[src/rtl/flash_axi_read_bridge_if.sv]
// ---------------------------------------------------------------------------
// flash_axi_read_bridge_if
// AXI4 read-only bus bundle (AR + R channels) between a read master and the
// flash read bridge.
//   AR: arvalid/arready handshake, araddr, arid, arlen, arsize, arburst
//   R : rvalid/rready handshake, rdata (64b), rid, rresp, rlast
// Modports:
//   master - drives AR payload and rready, observes arready and R payload
//   slave  - the bridge side (mirror of master)
// ---------------------------------------------------------------------------
interface flash_axi_read_bridge_if #(
  parameter int ID_W = 4
);
  logic            arvalid;
  logic            arready;
  logic [31:0]     araddr;
  logic [ID_W-1:0] arid;
  logic [7:0]      arlen;
  logic [2:0]      arsize;
  logic [1:0]      arburst;

  logic            rvalid;
  logic            rready;
  logic [63:0]     rdata;
  logic [ID_W-1:0] rid;
  logic [1:0]      rresp;
  logic            rlast;

  modport master (
    output arvalid, araddr, arid, arlen, arsize, arburst, rready,
    input  arready, rvalid, rdata, rid, rresp, rlast
  );

  modport slave (
    input  arvalid, araddr, arid, arlen, arsize, arburst, rready,
    output arready, rvalid, rdata, rid, rresp, rlast
  );
endinterface

[src/rtl/flash_axi_read_bridge.sv]
// ---------------------------------------------------------------------------
// flash_axi_read_bridge
// AXI4 read-only slave in front of a flash model. Each AR burst is broken
// into single-beat flash reads; every beat costs ISSUE -> DATA -> RESP.
// Ports:
//   clock, reset  - sole clock, asynchronous active-high reset
//   axi           - AXI4 AR/R channels (slave modport)
//   flash_r_en    - one-cycle flash read strobe (high only during ISSUE)
//   flash_r_addr  - 8-byte aligned flash byte offset
//   flash_r_data  - flash word, valid the cycle after flash_r_en (DATA)
// Beats outside [FLASH_BASE, FLASH_BASE+FLASH_SIZE) return SLVERR with zero
// data and do not touch the flash.
// ---------------------------------------------------------------------------
module flash_axi_read_bridge #(
  parameter int          ID_W       = 4,
  parameter logic [31:0] FLASH_BASE = 32'h1000_0000,
  parameter logic [31:0] FLASH_SIZE = 32'h0040_0000
) (
  input  logic                    clock,
  input  logic                    reset,
  flash_axi_read_bridge_if.slave  axi,
  output logic                    flash_r_en,
  output logic [31:0]             flash_r_addr,
  input  logic [63:0]             flash_r_data
);

  typedef enum logic [1:0] {
    IDLE  = 2'd0,
    ISSUE = 2'd1,
    DATA  = 2'd2,
    RESP  = 2'd3
  } state_t;

  localparam logic [1:0] BURST_FIXED = 2'b00;
  localparam logic [1:0] BURST_INCR  = 2'b01;
  localparam logic [1:0] BURST_WRAP  = 2'b10;

  state_t          state_q, state_d;
  logic [31:0]     addr_q, addr_d;
  logic [ID_W-1:0] id_q, id_d;
  logic [7:0]      len_q, len_d;
  logic [2:0]      size_q, size_d;
  logic [1:0]      burst_q, burst_d;
  logic [7:0]      beat_cnt_q, beat_cnt_d;
  logic            in_range_q, in_range_d;
  logic            arready_q, arready_d;
  logic            rvalid_q, rvalid_d;
  logic [63:0]     rdata_q, rdata_d;
  logic [ID_W-1:0] rid_q, rid_d;
  logic [1:0]      rresp_q, rresp_d;
  logic            rlast_q, rlast_d;
  logic            flash_r_en_q, flash_r_en_d;
  logic [31:0]     flash_r_addr_q, flash_r_addr_d;

  logic [31:0]     step_s;
  logic [31:0]     wrap_mask_s;
  logic [31:0]     next_addr_s;

  // Range check on the 8-byte aligned beat address; 33-bit compare so the
  // top of the window cannot overflow.
  function automatic logic in_flash(input logic [31:0] a);
    logic [32:0] al;
    al = {1'b0, a[31:3], 3'b000};
    return (al >= {1'b0, FLASH_BASE}) &&
           (al < ({1'b0, FLASH_BASE} + {1'b0, FLASH_SIZE}));
  endfunction

  function automatic logic [31:0] flash_off(input logic [31:0] a);
    logic [31:0] d;
    d = {a[31:3], 3'b000} - FLASH_BASE;
    return {d[31:3], 3'b000};
  endfunction

  // WRAP with an illegal length degrades to INCR; reserved 11 is INCR.
  function automatic logic [1:0] eff_burst(input logic [1:0] b, input logic [7:0] l);
    logic [1:0] r;
    case (b)
      BURST_FIXED: r = BURST_FIXED;
      BURST_WRAP:  r = ((l == 8'd1) || (l == 8'd3) || (l == 8'd7) || (l == 8'd15))
                       ? BURST_WRAP : BURST_INCR;
      default:     r = BURST_INCR;
    endcase
    return r;
  endfunction

  // Address of the following beat for the latched burst type.
  always_comb begin
    step_s      = 32'd1 << size_q;
    wrap_mask_s = (({24'd0, len_q} + 32'd1) << size_q) - 32'd1;
    case (burst_q)
      BURST_FIXED: next_addr_s = addr_q;
      BURST_WRAP:  next_addr_s = (addr_q & ~wrap_mask_s) | ((addr_q + step_s) & wrap_mask_s);
      default:     next_addr_s = addr_q + step_s;
    endcase
  end

  // FSM next-state and output computation. The flash strobe is scheduled on
  // the transition into ISSUE so it is high exactly during ISSUE and the
  // flash word is present during DATA.
  always_comb begin
    state_d        = state_q;
    addr_d         = addr_q;
    id_d           = id_q;
    len_d          = len_q;
    size_d         = size_q;
    burst_d        = burst_q;
    beat_cnt_d     = beat_cnt_q;
    in_range_d     = in_range_q;
    arready_d      = arready_q;
    rvalid_d       = rvalid_q;
    rdata_d        = rdata_q;
    rid_d          = rid_q;
    rresp_d        = rresp_q;
    rlast_d        = rlast_q;
    flash_r_en_d   = 1'b0;
    flash_r_addr_d = flash_r_addr_q;

    case (state_q)
      IDLE: begin
        arready_d = 1'b1;
        if (axi.arvalid && arready_q) begin
          arready_d    = 1'b0;
          addr_d       = axi.araddr;
          id_d         = axi.arid;
          len_d        = axi.arlen;
          size_d       = axi.arsize;
          burst_d      = eff_burst(axi.arburst, axi.arlen);
          beat_cnt_d   = 8'd0;
          in_range_d   = in_flash(axi.araddr);
          flash_r_en_d = in_flash(axi.araddr);
          if (in_flash(axi.araddr)) begin
            flash_r_addr_d = flash_off(axi.araddr);
          end else begin
            flash_r_addr_d = flash_r_addr_q;
          end
          state_d = ISSUE;
        end else begin
          state_d = IDLE;
        end
      end
      ISSUE: begin
        state_d = DATA;
      end
      DATA: begin
        if (in_range_q) begin
          rdata_d = flash_r_data;
          rresp_d = 2'b00;
        end else begin
          rdata_d = 64'd0;
          rresp_d = 2'b10;
        end
        rid_d    = id_q;
        rlast_d  = (beat_cnt_q == len_q);
        rvalid_d = 1'b1;
        state_d  = RESP;
      end
      RESP: begin
        if (rvalid_q && axi.rready) begin
          rvalid_d = 1'b0;
          if (rlast_q) begin
            arready_d = 1'b1;
            state_d   = IDLE;
          end else begin
            beat_cnt_d   = beat_cnt_q + 8'd1;
            addr_d       = next_addr_s;
            in_range_d   = in_flash(next_addr_s);
            flash_r_en_d = in_flash(next_addr_s);
            if (in_flash(next_addr_s)) begin
              flash_r_addr_d = flash_off(next_addr_s);
            end else begin
              flash_r_addr_d = flash_r_addr_q;
            end
            state_d = ISSUE;
          end
        end else begin
          state_d = RESP;
        end
      end
      default: begin
        arready_d = 1'b0;
        rvalid_d  = 1'b0;
        state_d   = IDLE;
      end
    endcase
  end

  // State and registered outputs; reset aborts any burst in flight.
  always_ff @(posedge clock or posedge reset) begin
    if (reset) begin
      state_q        <= IDLE;
      addr_q         <= 32'd0;
      id_q           <= '0;
      len_q          <= 8'd0;
      size_q         <= 3'd0;
      burst_q        <= 2'b00;
      beat_cnt_q     <= 8'd0;
      in_range_q     <= 1'b0;
      arready_q      <= 1'b0;
      rvalid_q       <= 1'b0;
      rdata_q        <= 64'd0;
      rid_q          <= '0;
      rresp_q        <= 2'b00;
      rlast_q        <= 1'b0;
      flash_r_en_q   <= 1'b0;
      flash_r_addr_q <= 32'd0;
    end else begin
      state_q        <= state_d;
      addr_q         <= addr_d;
      id_q           <= id_d;
      len_q          <= len_d;
      size_q         <= size_d;
      burst_q        <= burst_d;
      beat_cnt_q     <= beat_cnt_d;
      in_range_q     <= in_range_d;
      arready_q      <= arready_d;
      rvalid_q       <= rvalid_d;
      rdata_q        <= rdata_d;
      rid_q          <= rid_d;
      rresp_q        <= rresp_d;
      rlast_q        <= rlast_d;
      flash_r_en_q   <= flash_r_en_d;
      flash_r_addr_q <= flash_r_addr_d;
    end
  end

  assign axi.arready   = arready_q;
  assign axi.rvalid    = rvalid_q;
  assign axi.rdata     = rdata_q;
  assign axi.rid       = rid_q;
  assign axi.rresp     = rresp_q;
  assign axi.rlast     = rlast_q;
  assign flash_r_en    = flash_r_en_q;
  assign flash_r_addr  = flash_r_addr_q;

endmodule

[src/flat_wrapper.sv]
// flat-port wrapper written by rule: the top's interface ports become plain ports
module flash_axi_read_bridge_flat 
#(
  parameter int          ID_W       = 4,
  parameter logic [31:0] FLASH_BASE = 32'h1000_0000,
  parameter logic [31:0] FLASH_SIZE = 32'h0040_0000
)
  (clock, reset, flash_r_en, flash_r_addr, flash_r_data, axi_arvalid, axi_araddr, axi_arid, axi_arlen, axi_arsize, axi_arburst, axi_rready, axi_arready, axi_rvalid, axi_rdata, axi_rid, axi_rresp, axi_rlast);
  flash_axi_read_bridge_if #(.ID_W(ID_W)) axi_i ();
  input  logic clock;
  input  logic reset;
  output logic flash_r_en;
  output logic [31:0] flash_r_addr;
  input  logic [63:0] flash_r_data;
  input wire logic [$bits(axi_i.arvalid)-1:0] axi_arvalid;
  input wire logic [$bits(axi_i.araddr)-1:0] axi_araddr;
  input wire logic [$bits(axi_i.arid)-1:0] axi_arid;
  input wire logic [$bits(axi_i.arlen)-1:0] axi_arlen;
  input wire logic [$bits(axi_i.arsize)-1:0] axi_arsize;
  input wire logic [$bits(axi_i.arburst)-1:0] axi_arburst;
  input wire logic [$bits(axi_i.rready)-1:0] axi_rready;
  output wire logic [$bits(axi_i.arready)-1:0] axi_arready;
  output wire logic [$bits(axi_i.rvalid)-1:0] axi_rvalid;
  output wire logic [$bits(axi_i.rdata)-1:0] axi_rdata;
  output wire logic [$bits(axi_i.rid)-1:0] axi_rid;
  output wire logic [$bits(axi_i.rresp)-1:0] axi_rresp;
  output wire logic [$bits(axi_i.rlast)-1:0] axi_rlast;
  assign axi_i.arvalid = axi_arvalid;
  assign axi_i.araddr = axi_araddr;
  assign axi_i.arid = axi_arid;
  assign axi_i.arlen = axi_arlen;
  assign axi_i.arsize = axi_arsize;
  assign axi_i.arburst = axi_arburst;
  assign axi_i.rready = axi_rready;
  assign axi_arready = axi_i.arready;
  assign axi_rvalid = axi_i.rvalid;
  assign axi_rdata = axi_i.rdata;
  assign axi_rid = axi_i.rid;
  assign axi_rresp = axi_i.rresp;
  assign axi_rlast = axi_i.rlast;
  flash_axi_read_bridge #(.ID_W(ID_W), .FLASH_BASE(FLASH_BASE), .FLASH_SIZE(FLASH_SIZE)) u_core (.clock(clock), .reset(reset), .axi(axi_i), .flash_r_en(flash_r_en), .flash_r_addr(flash_r_addr), .flash_r_data(flash_r_data));
endmodule
[config.mk]
export PLATFORM = asap7
export DESIGN_NAME = flash_axi_read_bridge_flat
export DESIGN_NICKNAME = d
export VERILOG_FILES = /design/src/rtl/flash_axi_read_bridge_if.sv /design/src/rtl/flash_axi_read_bridge.sv /design/src/flat_wrapper.sv
export SDC_FILE = /design/constraint.sdc
export NUM_CORES = 1
export LEC_CHECK = 0
export ABC_AREA = 1
export BUFFER_PORTS_ARGS = -buffer_cell BUFx2_ASAP7_75t_R
export CAP_MARGIN = 40
export CORE_MARGIN = 0.75
export CORE_UTILIZATION = 55
export CORNER = TC
export DETAILED_ROUTE_END_ITERATION = 6
export PLACE_DENSITY = 0.85
export SYNTH_ARGS = -nofsm -noshare
export SYNTH_HDL_FRONTEND = slang
export SYNTH_SLANG_ARGS = --single-unit
[constraint.sdc]
# times in ps, capacitances in fF
create_clock -name clock -period 600 [get_ports clock]
set_input_delay 90 -clock clock [delete_from_list [all_inputs] [get_ports clock]]
set_output_delay 90 -clock clock [all_outputs]
set_load 1 [all_outputs]
After elaboration in Yosys (flattened, before gate mapping). Index checks and enable logic that the tools add are counted.

Add/subtract/negate cells: 6. Multiply operators: 0. Divide/modulo/power cells: 0. Magnitude comparators: 4. Eq/ne operators: 17. Shift-type cells: 2. Mux-type cells: 37. Bitwise operators: 4. Reductions and logical operators: 18.

Operator list (number): $mux 32 (8); $pmux 32 s2 (3); $and 32x32->32 (2); $ge 32x29->1 const B (2); $lt 32x29->1 const B (2); $mux 64 (1); $sub 32x29->32 const B (2); $add 32x32->32 (1); $not 32->32 (1); $or 32x32->32 (1); $shl 1x3->32 const A (1); $shl 32x3->32 (1); $sub 32x1->32 const B (1); $mux 8 (3); $pmux 8 s2 (1); $mux 1 (12); $ne 2x1->1 const B (5); $add 8x1->9 const B (1); $add 8x1->8 const B (1); $eq 2x2->1 const B (4); $eq 8x1->1 const B (1); $eq 8x2->1 const B (1); $eq 8x3->1 const B (1); $eq 8x4->1 const B (1); other kinds (16) (31).

Register bits: 166. Bits in latches: 0. RAM bits: 0. Memory bits (read-only): 0. Output and inout bits: 106. Memories: 0.

Depth between registers and ports, before layout. Gate-level depths: netlist (run 1).

Depth in word-level cells: 13. Gate-level depth with buffers: 22. Gate-level depth less buffers: 20.

Worst setup path after synthesis (run 1). OpenSTA, ideal clock, no wires.

Path type: reg-to-reg. Start point: register u_core.size_q[0]. End point: register u_core.flash_r_addr_q[15], in the netlist u_core.flash_r_addr[15]. Library setup time: 26.9 ps. Arrival: 523.8 ps. Required time: 573.1 ps. Setup slack: 49.2 ps. Cell stages (with the launch flop): 21. Clock period less this slack: 550.8 ps. Cell sequence: DFFASRHQNx1 > INVx2 > NAND2x1 > NOR2x1 > INVx1 > FAx1 > NAND2x1 > AOI21x1 > NAND2x2 > AOI21x1 > AND2x4 > NAND2x2 > NOR2x1 > XOR2x2 > NOR2x1 > NAND2x1 > OAI21x1 > NAND2x2 > INVx4 > BUFx12f > OAI21x1.

Longest elaborated chain between the ends: 11. Elaborated cells on any way between the ends: 19. Those cells by class: add/sub (3); order compare (2); eq/ne (1); shift (2); mux (5); bitwise (4); reduce/logical (2).

Ends and longest elaborated chain: start, declared (RTL line flash_axi_read_bridge.sv:42) `logic [2:0] size_q, size_d;`; start signal, assigned (RTL line flash_axi_read_bridge.sv:211) `size_q <= size_d;`; $shl 32x3->32 (RTL line flash_axi_read_bridge.sv:89) `wrap_mask_s = (({24'd0, len_q} + 32'd1) << size_q) - 32'd1;`; $sub 32x1->32 (RTL line flash_axi_read_bridge.sv:89); $not 32->32 (RTL line flash_axi_read_bridge.sv:92) `BURST_WRAP: next_addr_s = (addr_q & ~wrap_mask_s) | ((addr_q + step_s) & wrap_mask_s);`; $and 32x32->32 (RTL line flash_axi_read_bridge.sv:92); $or 32x32->32 (RTL line flash_axi_read_bridge.sv:92); $pmux 32 s2 (*) (RTL line flash_axi_read_bridge.sv:90) `case (burst_q)`; $sub 32x29->32 (RTL line flash_axi_read_bridge.sv:70) `d = {a[31:3], 3'b000} - FLASH_BASE;`; $mux 32 (RTL line flash_axi_read_bridge.sv:168) `if (in_flash(next_addr_s)) begin`; $mux 32 (RTL line flash_axi_read_bridge.sv:160) `if (rlast_q) begin`; $mux 32 (RTL line flash_axi_read_bridge.sv:158) `if (rvalid_q && axi.rready) begin`; $pmux 32 s2 (RTL line flash_axi_read_bridge.sv:118) `case (state_q)`; end signal, assigned (RTL line flash_axi_read_bridge.sv:222) `flash_r_addr_q <= flash_r_addr_d;`; end, declared (RTL line flash_axi_read_bridge.sv:53) `logic [31:0] flash_r_addr_q, flash_r_addr_d;`.

Mark *: on every way between the ends. The rest lies on a longest branch, timed or not. The select of a mux whose other input is x is not followed. A chain may end at the register's enable or synchronous reset.

Final worst setup path (run 1).
Start point: register u_core.size_q[0]. End point: register u_core.flash_r_addr_q[24], in the netlist u_core.flash_r_addr[24].

The elaborated chain is that of the path after synthesis.

==> impl_metrics.toml, run 1 <==
[outcome]
status = "complete, no violations"

[worst_setup_path]
reg2reg_setup_slack_ps = 42
crit_type = "flip-flop to flip-flop"
crit_slowest_cell = "DFFASRHQNx1"
crit_chain = "BUFx3 > NAND2x2 > OR3x1 > FAx1 > NAND2x1 > AOI21x1 > NAND2x2 > AOI21x1 > AND2x4 > NAND2x2 > NOR2x1 > XOR2x2 > NOR2x1 > NAND2x1 > OAI21x1 > NAND2x2 > BUFx3 > AND2x2"
worstRegToRegCells = 18
r2r_end = "u_core.flash_r_addr[24]$_DFFE_PP0P_"
cp-startpoint = "u_core.size_q[0]$_DFFE_PP0P_"
r2r_start = "u_core.size_q[0]$_DFFE_PP0P_"
cpMostUsedCell = "NAND2x2"
critPathCaptureType = "flip-flop"
cp_max_fo = 14
cpPeakStageDelay_ps = 66
crit_path_end = "u_core.flash_r_addr[24]$_DFFE_PP0P_"
cp.required_ps = 664
crit_arrival_ps = 622
critPathLaunchType = "flip-flop"

[power]
p_clk_share_pct = 15.5
leakage_nw = 133
internal_power_mw = 1.03
combinationalPowerShare_pct = 59.2
switching_share_pct = 46.2
seqPwrFrac_pct = 25.3
fin_total_pwr_mw = 1.91
power.switching_mw = 0.883
p_per_area_nw_per_um2 = 10600
max-vdd-ir-drop_mv = 6.07

[synth]
ys_warn_count = 1
syn_inst = 1121
avgSynthCellArea_um2 = 0.134
ys_seq_elements = 162
yosysUniqueCellTypes = 43
netlist_area_um2 = 150
ys_async_sr_fraction_pct = 100
synth_flop_cell = "DFFASRHQNx1"
seq_area_frac_synth_pct = 41.0

[timing]
rsz0062_at_grt = "false"
tns_ps = 0
period_needed_ps = 558
post-route-period-util_pct = 93.0
tightest_slew_ps = 199
slew_headroom_pct = 37.8
skew_ps = 6.98
drv_slew = 0
fmax_ghz = 1.79
setup_slack_ps = 41.9
setup_viol = 0
final-hold-violation-count = 0

[routing]
wl_per_cell_um = 1.97
postRouteAntennaNets = 0
drc_errors = 0
via_per_inst = 6.91
drt_pass1_iterations = 4
wl_um = 3200
drt_iter0_drc = 290
num_vias = 11200

[clocking]
cts-root-buf = "BUFx4"
clk_latency_ps = 86
cts.clk_slew.worst_paths_ps = 24
cts.path.max_buffers = 2
cts_hold_buf = 0
cts.sinks = 162
ctsResizeCount = 0
cts_buffers = 17
htree_levels = 4
cts_tree = "built"

[grt]
grt_pass1_wl_um = 5150
track_usage_pct = 12.2
grt_overflow_total = 0
grt_pass1_vias = 10500
grt_max_degree = 96

[floorplan]
io_pins = 223
die_x_um = 18.0
start_util_pct = 56.2
die_area_um2 = 324
rows = 60
core_um2 = 267
chipHeight_um = 18.0

[min_path]
hold_path_class = "input port to flip-flop"
worstHoldStart = "flash_r_data[39]"

[flow_run]
cap_violations = 0

[placement]
gp_congestion = 0.635
pre_cts_slack_ps = 22.0
dp.final_hpwl_um = 2430
place_area_um2 = 174
port_buffers = 218

[layout]
syn2layout_area_growth_pct = 20.7
antenna_cells = 0
finalInstanceArea_um2 = 181
drive_gt1_share_pct = 27.9
fillCellCount = 1455
nNetsFinal = 1606
==> synth_stat cells (2+ instances only) <==
master | count | area (um^2)
OR2x2 | 3 | 0.262
AO221x1 | 8 | 1.17
NAND2x2 | 5 | 0.729
BUFx3 | 4 | 0.350
NOR2x2 | 2 | 0.292
OA21x2 | 13 | 1.33
AND5x1 | 4 | 0.467
AND3x1 | 25 | 2.19
OR5x1 | 2 | 0.233
NAND3x1 | 19 | 3.05
OR3x1 | 11 | 0.962
XNOR2x2 | 11 | 1.76
AOI21x1 | 61 | 7.12
BUFx6f | 2 | 0.292
AO22x1 | 65 | 8.53
OA22x2 | 3 | 0.437
AND4x1 | 8 | 0.816
XOR2x2 | 29 | 4.65
AO32x1 | 2 | 0.233
AND2x2 | 67 | 5.86
OAI22x1 | 5 | 0.729
AOI22x1 | 9 | 1.31
NOR3x1 | 6 | 0.962
INVx2 | 4 | 0.233
DFFASRHQNx1 | 162 | 61.4
NOR2x1 | 100 | 8.75
BUFx2 | 45 | 3.28
AO21x1 | 83 | 7.26
OA211x2 | 7 | 0.816
AND2x4 | 2 | 0.292
NAND2x1 | 62 | 5.42
OR4x1 | 3 | 0.306
OAI21x1 | 61 | 7.12
AOI221x1 | 4 | 0.816
INVx1 | 216 | 9.45
==> cell type report <==
cell class | instances | area, um^2 | share of cell area (%)
Sequential cell | 162 | 61.4 | 33.9
Clock inverter | 14 | 3.37 | 1.86
Tap cell | 120 | 3.50 | 1.93
Inverter | 221 | 9.83 | 5.43
Timing Repair Buffer | 237 | 17.7 | 9.80
Tie cell | 166 | 7.26 | 4.01
Clock buffer | 18 | 3.54 | 1.96
Multi-Input combinational cell | 683 | 74.3 | 41.1
==> power by group through the flow <==
stage                     combinational, mW  sequential, mW  clock (mW)
after global placement                 1.11           0.488           0
after CTS                              1.13           0.482       0.300
after floorplan                       0.960           0.481           0
final                                  1.13           0.482       0.297
after global routing                   1.19           0.488       0.309
after detailed placement               1.13           0.489           0
==> per-stage QoR <==
stage | hold WS [ps] | instances | utilization [%]
3_3_place_gp | 56.9 | 1588 | 65.2
3_5_place_dp | 56.9 | 1588 | 65.2
4_1_cts | 18.2 | 1620 | 67.8
5_1_grt | 14.9 | 1621 | 67.8
2_1_floorplan | 54.9 | 1285 | -
6_report | 18.5 | 1621 | 67.8
==> worst min-delay path by stage <==
stage	endpoint	slack, ps	cells past startpoint
after floorplan	u_core.flash_r_addr[15]$_DFFE_PP0P_	55	1
after global placement	u_core.flash_r_addr[16]$_DFFE_PP0P_	57	1
after detailed placement	u_core.flash_r_addr[5]$_DFFE_PP0P_	57	1
after CTS	u_core.axi.rdata[0]$_DFFE_PP0P_	18	2
after global routing	u_core.axi.rdata[1]$_DFFE_PP0P_	15	2
final	u_core.axi.rdata[39]$_DFFE_PP0P_	19	2
==> critical path: cells and delay by family (launching register included) <==
family          cells  cell delay (ps)
compound gates      3               69
buf+inv             2               81
flops               1               66
simple gates       11              244
fa+ha+maj           1               33
xor+xnor            1               37
==> registers in the layout, indices dropped and copies added, names as in the netlist <==
| signal | cells |
|---|---|
| u_core.flash_r_en | 1 |
| u_core.burst_q | 2 |
| u_core.len_q | 8 |
| u_core.beat_cnt_q | 8 |
| u_core.addr_q | 32 |
| u_core.axi.rvalid | 1 |
| u_core.axi.rresp | 1 |
| u_core.flash_r_addr | 29 |
| u_core.size_q | 3 |
| u_core.in_range_q | 1 |
| u_core.id_q | 4 |
| u_core.state_q | 2 |
| u_core.axi.arready | 1 |
| u_core.axi.rid | 4 |
| u_core.axi.rdata | 64 |
| u_core.axi.rlast | 1 |
==> cell families after synthesis <==
logic type / after synthesis / share of synthesized area [%]
AO/OA/AOI/OAI: 321 / 24.6
XOR/XNOR: 41 / 4.40
adder cells (fa/ha/maj): 1 / 0.136
buffers and inverters: 274 / 9.39
flip-flops: 162 / 41.0
other: 2 / 0.0584
AND/OR/NAND/NOR: 320 / 20.5
==> cell usage in the layout, fill, tap and decap left out, types with 11 or more instances in the layout <==
master	n
AND2x2	67
AND3x1	25
OAI21x1	61
BUFx3	17
TIEHIx1	162
OR3x1	11
AOI21x1	61
AO22x1	65
XNOR2x2	11
OA21x2	13
AO21x1	83
XOR2x2	29
NOR2x1	100
BUFx2	218
BUFx10	17
NAND3x1	19
INVx1	214
NAND2x1	62
DFFASRHQNx1	162
==> routing by layer <==
layer | part of all wire (%) | vias to the layer above | GRT usage [%] | routed length [um]
M3 | 51 | 749 | 25.4 | 1620
M1 | - | 4203 | - | -
M2 | 35 | 6077 | 28.2 | 1120
M7 | 0 | - | 0 | 0
M4 | 9.9 | 172 | 2.57 | 316
M5 | 4.5 | 0 | 3.39 | 143
M6 | 0 | 0 | 0 | 0
==> timing repair <==
item	in CTS	in global routing
setup buffers	0	1
setup endpoints to repair	0	7
endpoints found under the hold margin	0	0
No activity file was read; power rests on OpenSTA's default activity.
==> inputs of run 2 (changes only) <==
--- a/config.mk
+++ b/config.mk
@@ -13,6 +13,7 @@
 export CORNER = TC
 export DETAILED_ROUTE_END_ITERATION = 6
 export PLACE_DENSITY = 0.85
+export REMOVE_ABC_BUFFERS = 1
 export SYNTH_ARGS = -nofsm -noshare
 export SYNTH_HDL_FRONTEND = slang
 export SYNTH_SLANG_ARGS = --single-unit
==> run 2 against run 1 <==
Compared with the run above:
- via count rose by 1.2%
- total power rose by 1.1%
- worst hold slack got worse by 2.1 ps
- global-route usage increased by 0.39 points
- largest power group unchanged
==> impl_metrics.toml, run 2 (synthesized netlist as in run 1, its figures left out) <==
[routing]
wl_m2_um = 1070
drt_pass1_iterations = 4
m4_length_um = 371
drt_iter0_drc = 279
num_vias = 11300
postRouteAntennaNets = 0
via_per_inst = 6.98
drc_errors = 0
wl_m3_um = 1700
wl_um = 3360
wl_per_cell_um = 2.07

[min_path]
hold_path_class = "input port to flip-flop"
min_path_cells = 2

[placement]
gp_congestion = 0.582
place_area_um2 = 174
dp.final_hpwl_um = 2590
place_inst = 1587
port_buffers = 218

[layout]
antenna_cells = 0
fin_cells = 1625
final_util_pct = 67.8
finalInstanceArea_um2 = 181
largest_reg_flops = 64
layout_commonest_cell = "BUFx2"
fillCellCount = 1381
final_cell_mix = "BUFx2 (218), INVx1 (214), DFFASRHQNx1 (162), TIEHIx1 (162), NOR2x1 (100)"
syn2layout_area_growth_pct = 20.7
drive_gt1_share_pct = 28.1
nNetsFinal = 1610

[floorplan]
rows = 60
die_area_um2 = 324
io_pins = 223
core_um2 = 267
die_x_um = 18.0
start_util_pct = 56.2
chipHeight_um = 18.0

[worst_setup_path]
worstRegToRegCells = 18
cp_num_buf_inv = 2
crit_slowest_cell = "DFFASRHQNx1"
cpPeakStageDelay_ps = 67
crit_chain = "BUFx3 > NAND2x2 > OR3x1 > FAx1 > NAND2x1 > AOI21x1 > NAND2x2 > AOI21x1 > AND2x4 > NAND2x2 > NOR2x1 > XOR2x2 > NOR2x1 > NAND2x1 > OAI21x1 > NAND2x2 > INVx4 > OAI21x1"
cpMostUsedCell = "NAND2x2"
critical_path.top_delay_family = "simple AND/OR/NAND/NOR gates"
cp_max_fo = 17
cp.required_ps = 664
critPathLaunchType = "flip-flop"
path_depth = 18
crit_arrival_ps = 630
reg2reg_setup_slack_ps = 34
crit_type = "flip-flop to flip-flop"
critPathCaptureType = "flip-flop"

[grt]
grt_max_degree = 90
track_usage_pct = 12.5
grt_overflow_total = 0
grt_pass1_vias = 10500
grt_pass1_wl_um = 5230

[timing]
final-hold-violation-count = 0
fmax_ghz = 1.77
setup_viol = 0
post-route-period-util_pct = 94.3
skew_ps = 8.03
slew_headroom_pct = 8.44
period_needed_ps = 566
drv_slew = 0
tightest_slew_ps = 293
rsz0062_at_grt = "false"

[clocking]
cts.path.max_buffers = 2
cts_tree = "built"
cts.clk_slew.worst_paths_ps = 25
clk_latency_ps = 88
cts_buffers = 17
cts.sinks = 162
cts_hold_buf = 0
cts-root-buf = "BUFx4"
htree_levels = 4

[outcome]
status = "complete, no violations"

[power]
fin_total_pwr_mw = 1.93
max-vdd-ir-drop_mv = 7.13
p_per_area_nw_per_um2 = 10700
leakage_nw = 134

[flow_run]
cap_violations = 0
[run 2: cell count changes in the layout (fill, tap and decap cells not counted), moves of 2 or more]
cell	delta
CKINVDCx5p33	-2
CKINVDCx6p67	-2
INVx11	+2
BUFx3	+5
INVx6	+2
[run 2: layout make-up]
| type | count | area [um^2] | share of cell area, % |
|---|---|---|---|
| clock buffers | 17 | 3.37 | 1.86 |
| clock inverters | 15 | 3.30 | 1.82 |
| inverters | 221 | 9.83 | 5.43 |
| multi-input cells | 683 | 74.3 | 41.1 |
| flip-flops and latches | 162 | 61.4 | 33.9 |
| well taps | 120 | 3.50 | 1.93 |
| tie cells | 166 | 7.26 | 4.01 |
| repair buffers | 241 | 18.0 | 9.93 |
[run 2: per-stage QoR]
stage                     setup TNS, ps  setup slack, ps  hold slack (ps)
after floorplan                   -4591             -152             55.0
after global placement                0             34.0             56.9
after detailed placement              0             23.5             57.3
after CTS                             0             22.2             17.1
after global routing                  0             11.3             12.9
final                                 0             34.2             16.4
[run 2: routing by layer]
layer  up-vias  GRT usage (%)  share of wire [%]
M1        4210              -                  -
M2        6075           27.3                 32
M3         835           26.4                 50
M4         215           3.02                 11
M5           0           4.81                6.6
M6           0              0                  0
M7           -              0                  0
[run 2: power breakdown]
| part | switching [mW] | internal, mW | total (mW) |
|---|---|---|---|
| Combinational | 0.664 | 0.473 | 1.14 |
| Clock | 0.166 | 0.141 | 0.308 |
| Sequential | 0.0742 | 0.411 | 0.486 |
[run 2: worst reg2reg max path: stages, from the launching register on]
cell	delay, ps
DFFASRHQNx1	67
BUFx3	42
NAND2x2	29
OR3x1	31
FAx1	32
NAND2x1	25
AOI21x1	24
NAND2x2	23
AOI21x1	26
AND2x4	31
NAND2x2	12
NOR2x1	12
XOR2x2	37
NOR2x1	12
NAND2x1	17
OAI21x1	20
NAND2x2	41
INVx4	38
OAI21x1	23
[run 2: repair_timing]
item	4_1_cts	5_1_grt
endpoints found under the hold margin	0	0
setup buffers	0	6
resized for setup	0	0
endpoints found under the setup margin	0	16
[run 2: worst paths after layout]
path,startpoint,end
max in group asynchronous,reset,u_core.axi.rdata[49]$_DFFE_PP0P_
hold reg to reg,u_core.flash_r_addr[19]$_DFFE_PP0P_,u_core.flash_r_addr[19]$_DFFE_PP0P_
hold / removal,flash_r_data[17],u_core.axi.rdata[17]$_DFFE_PP0P_
min in group asynchronous,reset,u_core.axi.rdata[61]$_DFFE_PP0P_
setup / recovery,u_core.size_q[0]$_DFFE_PP0P_,u_core.flash_r_addr[3]$_DFFE_PP0P_
setup reg to reg,u_core.size_q[0]$_DFFE_PP0P_,u_core.flash_r_addr[3]$_DFFE_PP0P_
==> inputs of run 3 (changes only) <==
--- a/config.mk
+++ b/config.mk
@@ -5,7 +5,6 @@
 export SDC_FILE = /design/constraint.sdc
 export NUM_CORES = 1
 export LEC_CHECK = 0
-export ABC_AREA = 1
 export BUFFER_PORTS_ARGS = -buffer_cell BUFx2_ASAP7_75t_R
 export CAP_MARGIN = 40
 export CORE_MARGIN = 0.75
==> run 3 against run 2 <==
Compared with the run above:
- design area down 1.8%
- global-route usage down 0.21 points
- final cell count down 2.7%
- clock power down 3%
- total power down 2.4%
- synthesized area down 1.1%
- sequential power up 14%
- count of clock-buffer cells in the layout up 1
- critical path depth down 3
- critical path type unchanged
- highest routed layer unchanged
==> impl_metrics.toml, run 3 <==
[synth]
synth_flop_cell = "DFFASRHQNx1"
synth_compound_area_share_pct = 23.9
synth_xor_area_share_pct = 4.57
seq_area_frac_synth_pct = 41.4
synthSimpleGateAreaFrac_pct = 21.5
ys_warn_count = 1
synth.most_common_cell = "DFFASRHQNx1"
synth_top_cell_area_share_pct = 41.4
ys_async_sr_fraction_pct = 100
synthTopCellsByArea = "DFFASRHQNx1 (41%), AO21x1 (8.4%), AND3x1 (5.7%)"
synth_fa_ha_area_share_pct = 0.138
yosysTopAreaCell = "DFFASRHQNx1"
netlist_area_um2 = 148
synth_top_cells_by_count = "DFFASRHQNx1 (162), AO21x1 (142), INVx1 (140)"
syn_inst = 1104
synth_comb_area_leader = "compound AO/OA/AOI/OAI gates"
ys_seq_elements = 162
avgSynthCellArea_um2 = 0.134
yosysUniqueCellTypes = 44

[timing]
skew_ps = 9.64
fmax_ghz = 1.73
whs_ps = 19.0
rsz0062_at_grt = "false"
period_needed_ps = 579
post-route-period-util_pct = 96.5
tightest_slew_ps = 245
final-hold-violation-count = 0
slew_headroom_pct = 23.5
drv_slew = 0
setup_viol = 0

[worst_setup_path]
r2r_end = "u_core.flash_r_addr[18]$_DFFE_PP0P_"
crit_type = "flip-flop to flip-flop"
crit_arrival_ps = 645
critical_path.top_delay_family = "simple AND/OR/NAND/NOR gates"
r2r_start = "u_core.size_q[1]$_DFFE_PP0P_"
cp_num_buf_inv = 1
reg2reg_setup_slack_ps = 21
crit_slowest_cell = "DFFASRHQNx1"
worstRegToRegCells = 15
cpPeakStageDelay_ps = 71
cp.required_ps = 666
critPathLaunchType = "flip-flop"
critPathCaptureType = "flip-flop"
cpMostUsedCell = "AOI21x1"
cp_max_fo = 29
crit_chain = "NAND2x1 > OR3x1 > FAx1 > AND3x1 > AO32x1 > AO31x2 > AOI21x1 > OR5x1 > XNOR2x1 > NOR3x1 > NAND3x1 > AND2x4 > INVx5 > OA211x2 > AOI21x1"

[layout]
syn2layout_area_growth_pct = 19.8
largest_reg_flops = 64
drive_gt1_share_pct = 33.9
nNetsFinal = 1566
final_cell_mix = "BUFx2 (218), DFFASRHQNx1 (162), TIEHIx1 (162)"
layout_commonest_cell = "BUFx2"
antenna_cells = 0

[routing]
num_vias = 11700
via_per_inst = 7.38
wl_per_cell_um = 2.09
postRouteAntennaNets = 0
drc_errors = 0
drt_pass1_iterations = 4
drt_iter0_drc = 351
wl_um = 3300

[floorplan]
io_pins = 223
die_x_um = 17.9
core_um2 = 265
chipHeight_um = 17.9
rows = 60
die_area_um2 = 321
start_util_pct = 56.0

[clocking]
cts_buffers = 17
clk_latency_ps = 90
cts-root-buf = "BUFx4"
cts.clk_slew.worst_paths_ps = 23
htree_levels = 4
cts.path.max_buffers = 2
cts_tree = "built"
cts.sinks = 162

[power]
p_per_area_nw_per_um2 = 10600
power.switching_mw = 0.778
fin_total_pwr_mw = 1.88
leakage_nw = 131
p_clk_share_pct = 15.8
switching_share_pct = 41.3
max-vdd-ir-drop_mv = 4.28
combinationalPowerShare_pct = 54.8
seqPwrFrac_pct = 29.4
internal_power_mw = 1.11

[placement]
gp_congestion = 0.604
port_buffers = 218
dp.final_hpwl_um = 2390

[grt]
grt_pass1_vias = 10600
grt_overflow_total = 0
grt_pass1_wl_um = 5200
grt_max_degree = 91
track_usage_pct = 12.3

[min_path]
worstHoldStart = "axi_arid[2]"
min_path_cells = 2
hold_path_class = "input port to flip-flop"
worstHoldEndpoint = "u_core.id_q[2]$_DFFE_PP0P_"

[flow_run]
cap_violations = 0

[outcome]
status = "complete, no violations"
-- run 3: changes by cell type after synthesis, moves of 33 or more --
cell,previous run,this run
AND3x1,25,97
OA21x2,13,68
INVx1,216,140
OR2x2,3,37
NOR2x1,100,44
AOI21x1,61,12
OR3x1,11,45
AO21x1,83,142
OAI21x1,61,25
AND2x2,67,34
AO22x1,65,2
-- run 3: final cells by class --
class                      count  area (um^2)
sequential                   162         61.4
timing repair buffer         244         18.2
inverter                     141         6.28
clock buffer                  18         3.54
tie                          166         7.26
multi-input combinational    716         74.3
fill                        1418         87.4
clock inverter                14         3.19
tap                          120         3.50
-- run 3: power by group through the flow --
stage          registers (mW)  clock network (mW)  logic (mW)
3_5_place_dp            0.561                   0        1.02
3_3_place_gp            0.558                   0        1.01
5_1_grt                 0.562               0.310        1.08
4_1_cts                 0.553               0.301        1.02
6_report                0.553               0.298        1.03
2_1_floorplan           0.583                   0       0.787
-- run 3: what timing repair did --
item / 4_1_cts / 5_1_grt
setup buffers: 0 / 2
endpoints found under the setup margin: 0 / 2
hold buffers: 0 / 0
resized for setup: 0 / 1
-- run 3: per-layer routing --
metal  global-route usage, %  vias up  wire (um)
M1                         -     4263          -
M6                         0        0          0
M2                      28.0     6330       1120
M4                      2.98      203        342
M3                      25.7      874       1670
M5                      3.68        0        168
M7                         0        -          0
-- run 3: cell families (layout without fill, tap and decap cells) --
| family | after synthesis | after routing |
|---|---|---|
| other cells | 2 | 166 |
| flops | 162 | 162 |
| compound gates | 323 | 323 |
| xor+xnor | 42 | 42 |
| simple gates | 350 | 350 |
| fa+ha+maj | 1 | 1 |
| buf+inv | 224 | 417 |
-- run 3: worst max-delay path by stage --
stage                                                      to                    startpoint  depth (start not counted)  slack, ps
after floorplan           u_core.flash_r_addr[18]$_DFFE_PP0P_  u_core.size_q[0]$_DFFE_PP0P_                         15       -155
after global placement    u_core.flash_r_addr[18]$_DFFE_PP0P_  u_core.size_q[2]$_DFFE_PP0P_                         15         32
after detailed placement  u_core.flash_r_addr[18]$_DFFE_PP0P_  u_core.size_q[2]$_DFFE_PP0P_                         15         20
after CTS                 u_core.flash_r_addr[21]$_DFFE_PP0P_  u_core.size_q[2]$_DFFE_PP0P_                         15         19
after global routing      u_core.flash_r_addr[18]$_DFFE_PP0P_  u_core.size_q[1]$_DFFE_PP0P_                         15          3
final                     u_core.flash_r_addr[18]$_DFFE_PP0P_  u_core.size_q[1]$_DFFE_PP0P_                         15         21
-- run 3: per-stage QoR --
stage | std cells | area, um^2 | utilization [%] | TNS [ps] | setup slack, ps
final | 1581 | 178 | 67.0 | 0 | 21.1
after global routing | 1581 | 178 | 67.0 | 0 | 3.24
after CTS | 1579 | 177 | 67.0 | 0 | 18.8
after detailed placement | 1547 | 171 | 64.4 | 0 | 19.7
after global placement | 1547 | 171 | 64.4 | 0 | 32.2
after floorplan | 1185 | 149 | - | -4498 | -155
